[src/rtl/a429_rx_poller.sv]
// Wishbone master that polls A429 RX channels round-robin and queues {chan, word}
// into a first-word-fall-through FIFO for the CPU.
module a429_rx_poller #(
  parameter int unsigned CHAN_NUM = 8,
  parameter int unsigned CHAN_AW  = 3,
  parameter int unsigned REGS_AW  = 2,
  parameter int unsigned STAT_OFS = 1,
  parameter int unsigned DATA_OFS = 2,
  parameter int unsigned RDY_BIT  = 0,
  parameter int unsigned FIFO_AW  = 4,
  parameter int unsigned TIMEOUT  = 15
) (
  input  logic                       clk_i,
  input  logic                       rst_i,
  input  logic                       en_i,
  input  logic                       clr_i,
  input  logic [CHAN_NUM-1:0]        irq_i,
  output logic                       m_cyc_o,
  output logic                       m_stb_o,
  output logic [CHAN_AW+REGS_AW-1:0] m_adr_o,
  output logic                       m_wnr_o,
  input  logic [31:0]                m_dat_i,
  input  logic                       m_ack_i,
  input  logic                       q_rd_i,
  output logic [31:0]                q_dat_o,
  output logic [CHAN_AW-1:0]         q_chan_o,
  output logic                       q_empty_o,
  output logic [FIFO_AW:0]           q_cnt_o,
  output logic                       err_o
);

  localparam int unsigned Depth = 2 ** FIFO_AW;
  localparam int unsigned AW    = CHAN_AW + REGS_AW;
  localparam int unsigned CW    = FIFO_AW + 1;
  localparam int unsigned EW    = CHAN_AW + 32;
  localparam int unsigned TW    = (TIMEOUT < 2) ? 1 : $clog2(TIMEOUT + 1);

  typedef enum logic [1:0] {StIdle, StStat, StData, StPush} state_e;

  state_e               state_q, state_d;
  logic                 cyc_q, cyc_d;
  logic [AW-1:0]        adr_q, adr_d;
  logic [CHAN_AW-1:0]   chan_q, chan_d;
  logic [CHAN_AW-1:0]   last_q, last_d;
  logic [31:0]          word_q, word_d;
  logic [TW-1:0]        tmo_q, tmo_d;
  logic                 err_q, err_d;
  logic [FIFO_AW-1:0]   wr_ptr_q, wr_ptr_d, rd_ptr_q, rd_ptr_d;
  logic [CW-1:0]        cnt_q, cnt_d;
  logic [EW-1:0]        mem_q [Depth];
  logic [EW-1:0]        head;
  logic [CHAN_AW-1:0]   pick;
  logic                 push, pop, err_set, tmo_hit;

  // First requesting channel strictly after the last served one, wrapping.
  function automatic logic [CHAN_AW-1:0] rr_pick(input logic [CHAN_NUM-1:0] req,
                                                 input logic [CHAN_AW-1:0]  last);
    logic [CHAN_AW-1:0] sel;
    int                 idx;
    sel = last;
    for (int i = int'(CHAN_NUM); i >= 1; i--) begin
      idx = (int'(last) + i) % int'(CHAN_NUM);
      if (req[idx]) sel = CHAN_AW'(idx);
    end
    return sel;
  endfunction

  assign pick    = rr_pick(irq_i, last_q);
  assign tmo_hit = cyc_q && !m_ack_i && (tmo_q == TW'(TIMEOUT - 1));

  always_comb begin
    state_d = state_q;
    cyc_d   = cyc_q;
    adr_d   = adr_q;
    chan_d  = chan_q;
    last_d  = last_q;
    word_d  = word_q;
    tmo_d   = cyc_q ? tmo_q + TW'(1) : tmo_q;
    err_set = 1'b0;
    push    = 1'b0;
    unique case (state_q)
      StIdle: begin
        if (en_i && (|irq_i) && (cnt_q <= CW'(Depth - 1))) begin
          chan_d  = pick;
          adr_d   = {pick, REGS_AW'(STAT_OFS)};
          cyc_d   = 1'b1;
          tmo_d   = '0;
          state_d = StStat;
        end
      end
      StStat: begin
        if (cyc_q && m_ack_i) begin
          cyc_d  = 1'b0;
          last_d = chan_q;
          if (m_dat_i[RDY_BIT]) begin
            adr_d   = {chan_q, REGS_AW'(DATA_OFS)};
            state_d = StData;
          end else begin
            state_d = StIdle;
          end
        end else if (tmo_hit) begin
          cyc_d   = 1'b0;
          err_set = 1'b1;
          last_d  = chan_q;
          state_d = StIdle;
        end
      end
      StData: begin
        // Entered with the bus idle for one cycle; the data access starts here.
        if (!cyc_q) begin
          cyc_d = 1'b1;
          tmo_d = '0;
        end else if (m_ack_i) begin
          word_d  = m_dat_i;
          cyc_d   = 1'b0;
          state_d = StPush;
        end else if (tmo_hit) begin
          cyc_d   = 1'b0;
          err_set = 1'b1;
          last_d  = chan_q;
          state_d = StIdle;
        end
      end
      StPush: begin
        push    = 1'b1;
        state_d = StIdle;
      end
      default: state_d = StIdle;
    endcase
    err_d = err_set | (err_q & ~clr_i);
  end

  always_comb begin
    pop      = q_rd_i && (cnt_q != '0);
    wr_ptr_d = push ? wr_ptr_q + FIFO_AW'(1) : wr_ptr_q;
    rd_ptr_d = pop ? rd_ptr_q + FIFO_AW'(1) : rd_ptr_q;
    cnt_d    = cnt_q;
    if (push && !pop) begin
      cnt_d = cnt_q + CW'(1);
    end else if (pop && !push) begin
      cnt_d = cnt_q - CW'(1);
    end
  end

  always_ff @(posedge clk_i or negedge rst_i) begin
    if (!rst_i) begin
      state_q  <= StIdle;
      cyc_q    <= 1'b0;
      adr_q    <= '0;
      chan_q   <= '0;
      last_q   <= CHAN_AW'(CHAN_NUM - 1);
      word_q   <= '0;
      tmo_q    <= '0;
      err_q    <= 1'b0;
      wr_ptr_q <= '0;
      rd_ptr_q <= '0;
      cnt_q    <= '0;
    end else begin
      state_q  <= state_d;
      cyc_q    <= cyc_d;
      adr_q    <= adr_d;
      chan_q   <= chan_d;
      last_q   <= last_d;
      word_q   <= word_d;
      tmo_q    <= tmo_d;
      err_q    <= err_d;
      wr_ptr_q <= wr_ptr_d;
      rd_ptr_q <= rd_ptr_d;
      cnt_q    <= cnt_d;
    end
  end

  always_ff @(posedge clk_i) begin
    if (push) mem_q[wr_ptr_q] <= {chan_q, word_q};
  end

  assign head      = mem_q[rd_ptr_q];
  assign q_empty_o = (cnt_q == '0);
  assign q_dat_o   = q_empty_o ? 32'd0 : head[31:0];
  assign q_chan_o  = q_empty_o ? '0 : head[EW-1:32];
  assign q_cnt_o   = cnt_q;
  assign err_o     = err_q;
  assign m_cyc_o   = cyc_q;
  assign m_stb_o   = cyc_q;
  assign m_adr_o   = adr_q;
  assign m_wnr_o   = 1'b0;

endmodule

[config.mk]
export PLATFORM = ihp-sg13g2
export DESIGN_NAME = a429_rx_poller
export DESIGN_NICKNAME = d
export VERILOG_FILES = /design/src/rtl/a429_rx_poller.sv
export SDC_FILE = /design/constraint.sdc
export NUM_CORES = 1
export LEC_CHECK = 0
export ABC_AREA = 1
export BUFFER_PORTS_ARGS = -buffer_cell sg13g2_buf_2
export CAP_MARGIN = 15
export CORE_UTILIZATION = 40
export CTS_BUF_LIST = sg13g2_buf_8
export CTS_CLUSTER_SIZE = 6
export DETAILED_ROUTE_END_ITERATION = 12
export REMOVE_ABC_BUFFERS = 1
export SKIP_CTS_REPAIR_TIMING = 1
export SLEW_MARGIN = 15
export SYNTH_ARGS = -nofsm -noshare
export SYNTH_HDL_FRONTEND = slang
export SYNTH_SLANG_ARGS = --single-unit
[constraint.sdc]
create_clock -name clk_i -period 2.09 [get_ports clk_i]
set_clock_uncertainty 0.15 [all_clocks]
set_input_delay 0.418 -clock clk_i [delete_from_list [all_inputs] [get_ports clk_i]]
set_output_delay 0.418 -clock clk_i [all_outputs]
set_load 0.02 [all_outputs]
==> run_results.csv, run 1 <==
group,metric,value,unit
power,p_seq_share,48.7,%
yosys,synth_top_cell_area_share,57.4,%
power,p_sw,8.27,mW
yosys,synth_common_cells,"nand2_1 (786), dfrbpq_1 (624), o21ai_1 (602)",
critical_path,max_stage_delay,0.20,ns
layout,finish.net_count,4380,
route,drt_iter0_markers,1207,
layout,area_delta_synth_final,23.2,%
sta,tightest_slew,0.388,ns
floorplanning,floorplan.tapcells,0,
power,powerDensity,509,nW/µm²
sta,maxClockFrequency,460,MHz
yosys,synth.lib_cells_used.distinct,31,
outcome,violations,"fanout limit, setup timing",
floorplanning,floorplan.rows,96,
yosys,synth-main-ff-cell,"dfrbpq_1",
power,irDropWorstVdd,25.5,mV
layout,layout-drive-gt1-share,11.7,%
floorplanning,die_height,400,µm
clocking,reg_clk_slew_reported_paths,0.03,ns
yosys,synthMostInstantiatedCell,"nand2_1",
floorplanning,chipWidth,400,µm
clocking,cts-root-to-sink-buffers,3,
layout,layout.area.seq,30600,µm²
sta,final-hold-violation-count,0,
critical_path,critical_path_required_time,1.52,ns
place,place_congestion,0.493,
power,netSwitchingFraction,24.8,%
global_routing,pin_count_of_the_biggest_net_entering_global_routing,17,
sta,fin_hold_ws,0.0411,ns
min_path,hp-class,"in -> reg",
critical_path,worst_setup_path_end_kind,"output pin",
yosys,synthCells,3321,
route,route.final.wire_length,115,mm
layout,final_cells,4340,
critical_path,cell_chain_of_the_critical_path,"inv_4 > nor2_2 > buf_2 > buf_8 > buf_2 > buf_8 > a22oi_1 > nand3_1 > nand3_1 > a21oi_2 > buf_8",
global_routing,vias_in_the_first_global_route,25000,
route,remaining_antenna_violation_count,0,
global_routing,antenna_found_initial,0,
yosys,synthTopCellsByArea,"dfrbpq_1 (57%), nand2_1 (11%), o21ai_1 (10%)",
sta,timing.slew.headroom,84.5,%
place,dp_hpwl,85.0,mm
critical_path,critical_path.slowest_cell,"dfrbpq_2",
global_routing,grt_usage,9.19,%
layout,diodes,0,
global_routing,grt_pass1_wl,173,mm
power,power.share.clock,23.2,%
sta,finalSetupTns,-0.618,ns
yosys,synth.yosys.seq_area_share,57.4,%
yosys,ys_seq_elements,624,
clocking,clk_latency,0.40,ns
layout,multi_input_area,20200,µm²
clocking,tritoncts_clock_tree,"done",
critical_path,critical_path.startpoint_type,"flop",
sta,finalMaxSlewViolations,0,
power,cellLeakagePower,4520,nW
clocking,clock_tree.htree_level_count,4,
route,vias_per_cell,5.72,
place,numPortBuffers,94,
critical_path,maximum_fanout_along_the_worst_path,8,
power,cellInternalPower,25.1,mW
clocking,cts_made_buffers,121,
sta,finalWorstPathRequiredPeriod,2.17,ns
sta,worst_slack,-0.0821,ns
yosys,syn-mean-instance-area,16.0,µm²
critical_path,most_common_cell_type_on_the_critical_path,"buf_8",
critical_path,worstSetupPathType,"reg -> out",
critical_path,crit_arrival,1.60,ns
power,finalPower,33.4,mW
route,total_number_of_vias,24800,
power,power_frac_comb,28.1,%
floorplanning,dieArea,160000,µm²
yosys,mappedNetlistArea,53200,µm²
yosys,synthesis.yosys.warnings,1,
route,detail_route.wl_per_cell,26.6,µm
route,post-route-drc-count,0,
layout,fillers,7632,
route,firstDrtPassIters,5,
sta,timing.final.crit_share,104,%
floorplanning,ioPinCount,96,
yosys,synth_top_cell_by_area,"dfrbpq_1",
sta,final_number_of_setup_violating_endpoints,24,
sta,number_of_max_fanout_violations_in_the_final_report,1,
place,dpl.cell_count,4160,
floorplanning,initial_core_utilization,40.3,%
place,pre_cts_ws,-0.0423,ns
outcome,outcome,"complete, but fails checks",
sta,rsz0062_at_grt,"true",
clocking,tritoncts_sinks,624,
flow_run,cap_viol_max_count,0,
clocking,ctsRootBufferMaster,"buf_8",
global_routing,grt_overflow_total,0,
floorplanning,core,132000,µm²
metal layers:
metal	track usage, %	wire [µm]	up-vias
Metal2	21.1	58600	11300
Metal3	16.0	53900	410
Metal4	0.00786	2810	5
Metal5	0	48	-
Metal1	-	-	13100
cell families after synthesis:
group / Yosys count / synth area share, %
buffers and inverters: 369 / 5.07
XOR/XNOR: 13 / 0.354
AO/OA/AOI/OAI: 795 / 13.8
multiplexers: 5 / 0.170
AND/OR/NAND/NOR: 1513 / 23.1
other: 2 / 0.0273
flip-flops: 624 / 57.4
stage by stage:
stage,utilization [%],instance area [µm²]
finish,49.6,65600
global route,49.6,65600
CTS,47.7,63100
detailed placement,45.4,60000
global placement,45.4,60000
floorplan,-,55000
placed cells by master, fill, tap and decap left out, drive strengths merged:
cell type    count
nor3            13
a221oi           4
inv             75
nor2            53
a21oi          126
xor2             1
nand2          799
dlygate4sd3     28
dfrbpq         624
buf            726
tielo            1
tiehi          560
and2             3
nand4            3
a22oi           56
o21ai          602
nand2b         274
xnor2           12
nor4             3
a21o             7
nand3          354
mux2             5
nor2b            5
nand3b           6
flip-flops by register name, summed over array words and instances (netlist names):
name,count
m_adr_o,5
rd_ptr_q,4
m_cyc_o,1
err_o,1
wr_ptr_q,4
tmo_q,4
mem_q,560
q_cnt_o,5
last_q,3
word_q,32
chan_q,3
state_q,2
final timing paths:
check                            start          end  slack [ns]  depth (start not counted)
max                        rd_ptr_q[1]  q_dat_o[13]       -0.08                         11
min                        m_dat_i[10]   word_q[10]        0.04                          3
max reg2reg                 state_q[1]  mem_q[5][8]        0.10                          6
min reg2reg                mem_q[5][2]  mem_q[5][2]        0.13                          2
max in group asynchronous        rst_i   word_q[15]        1.10                          3
min in group asynchronous        rst_i     tmo_q[0]        0.28                          1
cell type report:
cell class / count / area share, %
Clock buffer: 129 / 4.64
Inverter: 75 / 0.664
Multi-Input combinational cell: 2326 / 30.8
Sequential cell: 624 / 46.6
Tie cell: 561 / 6.21
Timing Repair Buffer: 625 / 11.1
power groups by stage:
| stage | Clock, mW | Combinational, mW | Sequential, mW |
|---|---|---|---|
| after floorplan | 0 | 3.96 | 16.7 |
| after CTS | 7.81 | 7.18 | 16.2 |
| after global routing | 8.25 | 10.2 | 16.2 |
| after detailed placement | 0 | 7.15 | 16.4 |
| final | 7.74 | 9.36 | 16.3 |
| after global placement | 0 | 7.11 | 16.4 |
critical path: cells and delay by family, from the launching register on:
family | cells | cell delay, ns
AND/OR/NAND/NOR | 3 | 0.29
AO/OA/AOI/OAI | 2 | 0.21
flip-flops | 1 | 0.20
buffers and inverters | 6 | 0.52
Note: power is estimated with default switching activity, not from simulation.
==> inputs of run 2 (changes only) <==
CORE_UTILIZATION = 60   (was 40)
PLACE_DENSITY = 0.81   (was unset)
==> run_results.csv, run 2 (same netlist as run 1, synthesis figures left out) <==
group,metric,value,unit
outcome,outcome,"complete, but fails checks",
outcome,violations,"fanout limit, setup timing",
clocking,clk_latency,0.40,ns
global_routing,pin_count_of_the_biggest_net_entering_global_routing,17,
sta,finalWorstPathRequiredPeriod,2.15,ns
route,detail_route.wl_per_cell,26.5,µm
route,route.final.wire_length,114,mm
route,wl_metal4,6.45,mm
route,vias_per_cell,5.95,
layout,largest_register_ffs,560,
power,power.share.clock,23.6,%
global_routing,grt_pass1_wl,172,mm
route,drt_iter0_markers,1662,
floorplanning,ioPinCount,96,
layout,layout-drive-gt1-share,11.5,%
floorplanning,initial_core_utilization,60.7,%
critical_path,timing.rr.start,"state_q[0]",
power,powerDensity,502,nW/µm²
layout,top_register,"mem_q",
layout,final_area,64900,µm²
global_routing,grt_overflow_total,0,
floorplanning,die_height,333,µm
sta,maxClockFrequency,465,MHz
power,cellLeakagePower,1840,nW
place,pre_cts_ws,0.105,ns
layout,layout.cells.most_common_list,"nand2_1 (784), dfrbpq_1 (621), o21ai_1 (602), tiehi (560), nand3_1 (354)",
place,placed_cell_area,59900,µm²
layout,diodes,0,
sta,final-hold-violation-count,0,
clocking,cts-root-to-sink-buffers,3,
route,wire_length_the_detailed_router_placed_on_metal2,57.7,mm
route,metal3WireLength,50.1,mm
sta,rsz0062_at_grt,"true",
flow_run,cap_viol_max_count,0,
clocking,clock_tree.htree_level_count,4,
critical_path,worstSetupPathType,"reg -> out",
floorplanning,floorplan.tapcells,0,
global_routing,antenna_found_initial,0,
layout,fillers,3858,
floorplanning,floorplan.rows,78,
power,power_frac_comb,26.4,%
min_path,hp-class,"in -> reg",
critical_path,critical_path.startpoint_type,"flop",
power,p_seq_share,49.9,%
route,firstDrtPassIters,5,
sta,finalMaxSlewViolations,0,
critical_path,timing.critical_path.max_delay_family,"buffers and inverters",
min_path,hold_path.startpoint,"m_dat_i[3]",
critical_path,worstSetupStartpoint,"rd_ptr_q[1]",
sta,worst_slack,-0.0609,ns
layout,area_delta_synth_final,22.0,%
route,remaining_antenna_violation_count,0,
layout,finish.net_count,4360,
critical_path,cp_num_buf_inv,5,
layout,final_cells,4320,
power,netSwitchingFraction,24.8,%
sta,number_of_max_fanout_violations_in_the_final_report,1,
clocking,reg_clk_slew_reported_paths,0.03,ns
global_routing,vias_in_the_first_global_route,24900,
floorplanning,dieArea,111000,µm²
clocking,cts_made_buffers,121,
floorplanning,core,87700,µm²
layout,layout_commonest_cell,"nand2_1",
critical_path,critical_path.slowest_cell,"dfrbpq_2",
route,uppermost_layer_routed,"Metal5",
place,numPortBuffers,94,
sta,finalSetupTns,-0.433,ns
sta,timing.final.crit_share,103,%
sta,tightest_slew,0.387,ns
sta,fin_hold_ws,0.0473,ns
critical_path,cell_chain_of_the_critical_path,"buf_1 > nand2_2 > inv_4 > buf_8 > buf_2 > nand2_1 > nand3_1 > nand3_1 > a21oi_2 > buf_2",
place,dp_hpwl,83.6,mm
power,cellInternalPower,24.5,mW
critical_path,crit_arrival,1.58,ns
sta,timing.slew.headroom,84.6,%
layout,biggestRegsByFlops,"mem_q x560, word_q x32",
critical_path,critical_path_required_time,1.52,ns
floorplanning,chipWidth,333,µm
clocking,tritoncts_clock_tree,"done",
sta,final_number_of_setup_violating_endpoints,18,
critical_path,maximum_fanout_along_the_worst_path,8,
power,p_sw,8.07,mW
route,post-route-drc-count,0,
clocking,ctsRootBufferMaster,"buf_8",
power,irDropWorstVdd,14.9,mV
critical_path,max_stage_delay,0.20,ns
clocking,tritoncts_sinks,624,
layout,finish.utilization,74.0,%
place,place_congestion,0.499,
power,finalPower,32.6,mW
route,total_number_of_vias,25700,
place,dpl.cell_count,4152,
critical_path,worst_setup_path_end_kind,"output pin",
global_routing,grt_usage,13.0,%
==> run 2: cell count changes in the layout (fill, tap and decap cells not counted), sizes merged <==
cell,delta
buf,-15
dlygate4sd3,-5
==> run 2: final cells by class <==
cell class	count	area, µm²	share of cell area [%]
Multi-Input combinational cell	2326	20100	31.0
Inverter	75	445	0.684
Clock buffer	129	3040	4.69
Tie cell	561	4070	6.27
Timing Repair Buffer	605	6680	10.3
Sequential cell	624	30600	47.1
==> run 2: worst paths after layout <==
kind	endpoint	slack, ns	depth (start not counted)
hold reg to reg	mem_q[9][20]	0.13	2
setup / recovery	q_dat_o[5]	-0.06	10
hold / removal	word_q[3]	0.05	3
min in group asynchronous	word_q[9]	0.22	1
setup reg to reg	mem_q[12][0]	0.22	7
max in group asynchronous	rd_ptr_q[3]	1.13	3
==> run 2: worst reg2reg max path: cells and delay by family (launching register included) <==
family	cells	stage delay, ns
compound gates	1	0.06
buf+inv	2	0.37
flops	1	0.20
simple gates	4	0.97
==> run 2: metal layers <==
metal   global-route usage [%]  up-vias
Metal1                       -    13000
Metal4                   0.382       21
Metal3                    21.1      922
Metal2                    31.5    11700
Metal5                       0        -
==> run 2: power by group through the flow <==
stage          Sequential, mW  Clock (mW)  Combinational, mW
2_1_floorplan            16.7           0               3.96
3_3_place_gp             16.4           0               6.57
3_5_place_dp             16.4           0               6.67
4_1_cts                  16.2        7.69               6.74
5_1_grt                  16.3        8.14               9.32
6_report                 16.3        7.70               8.62
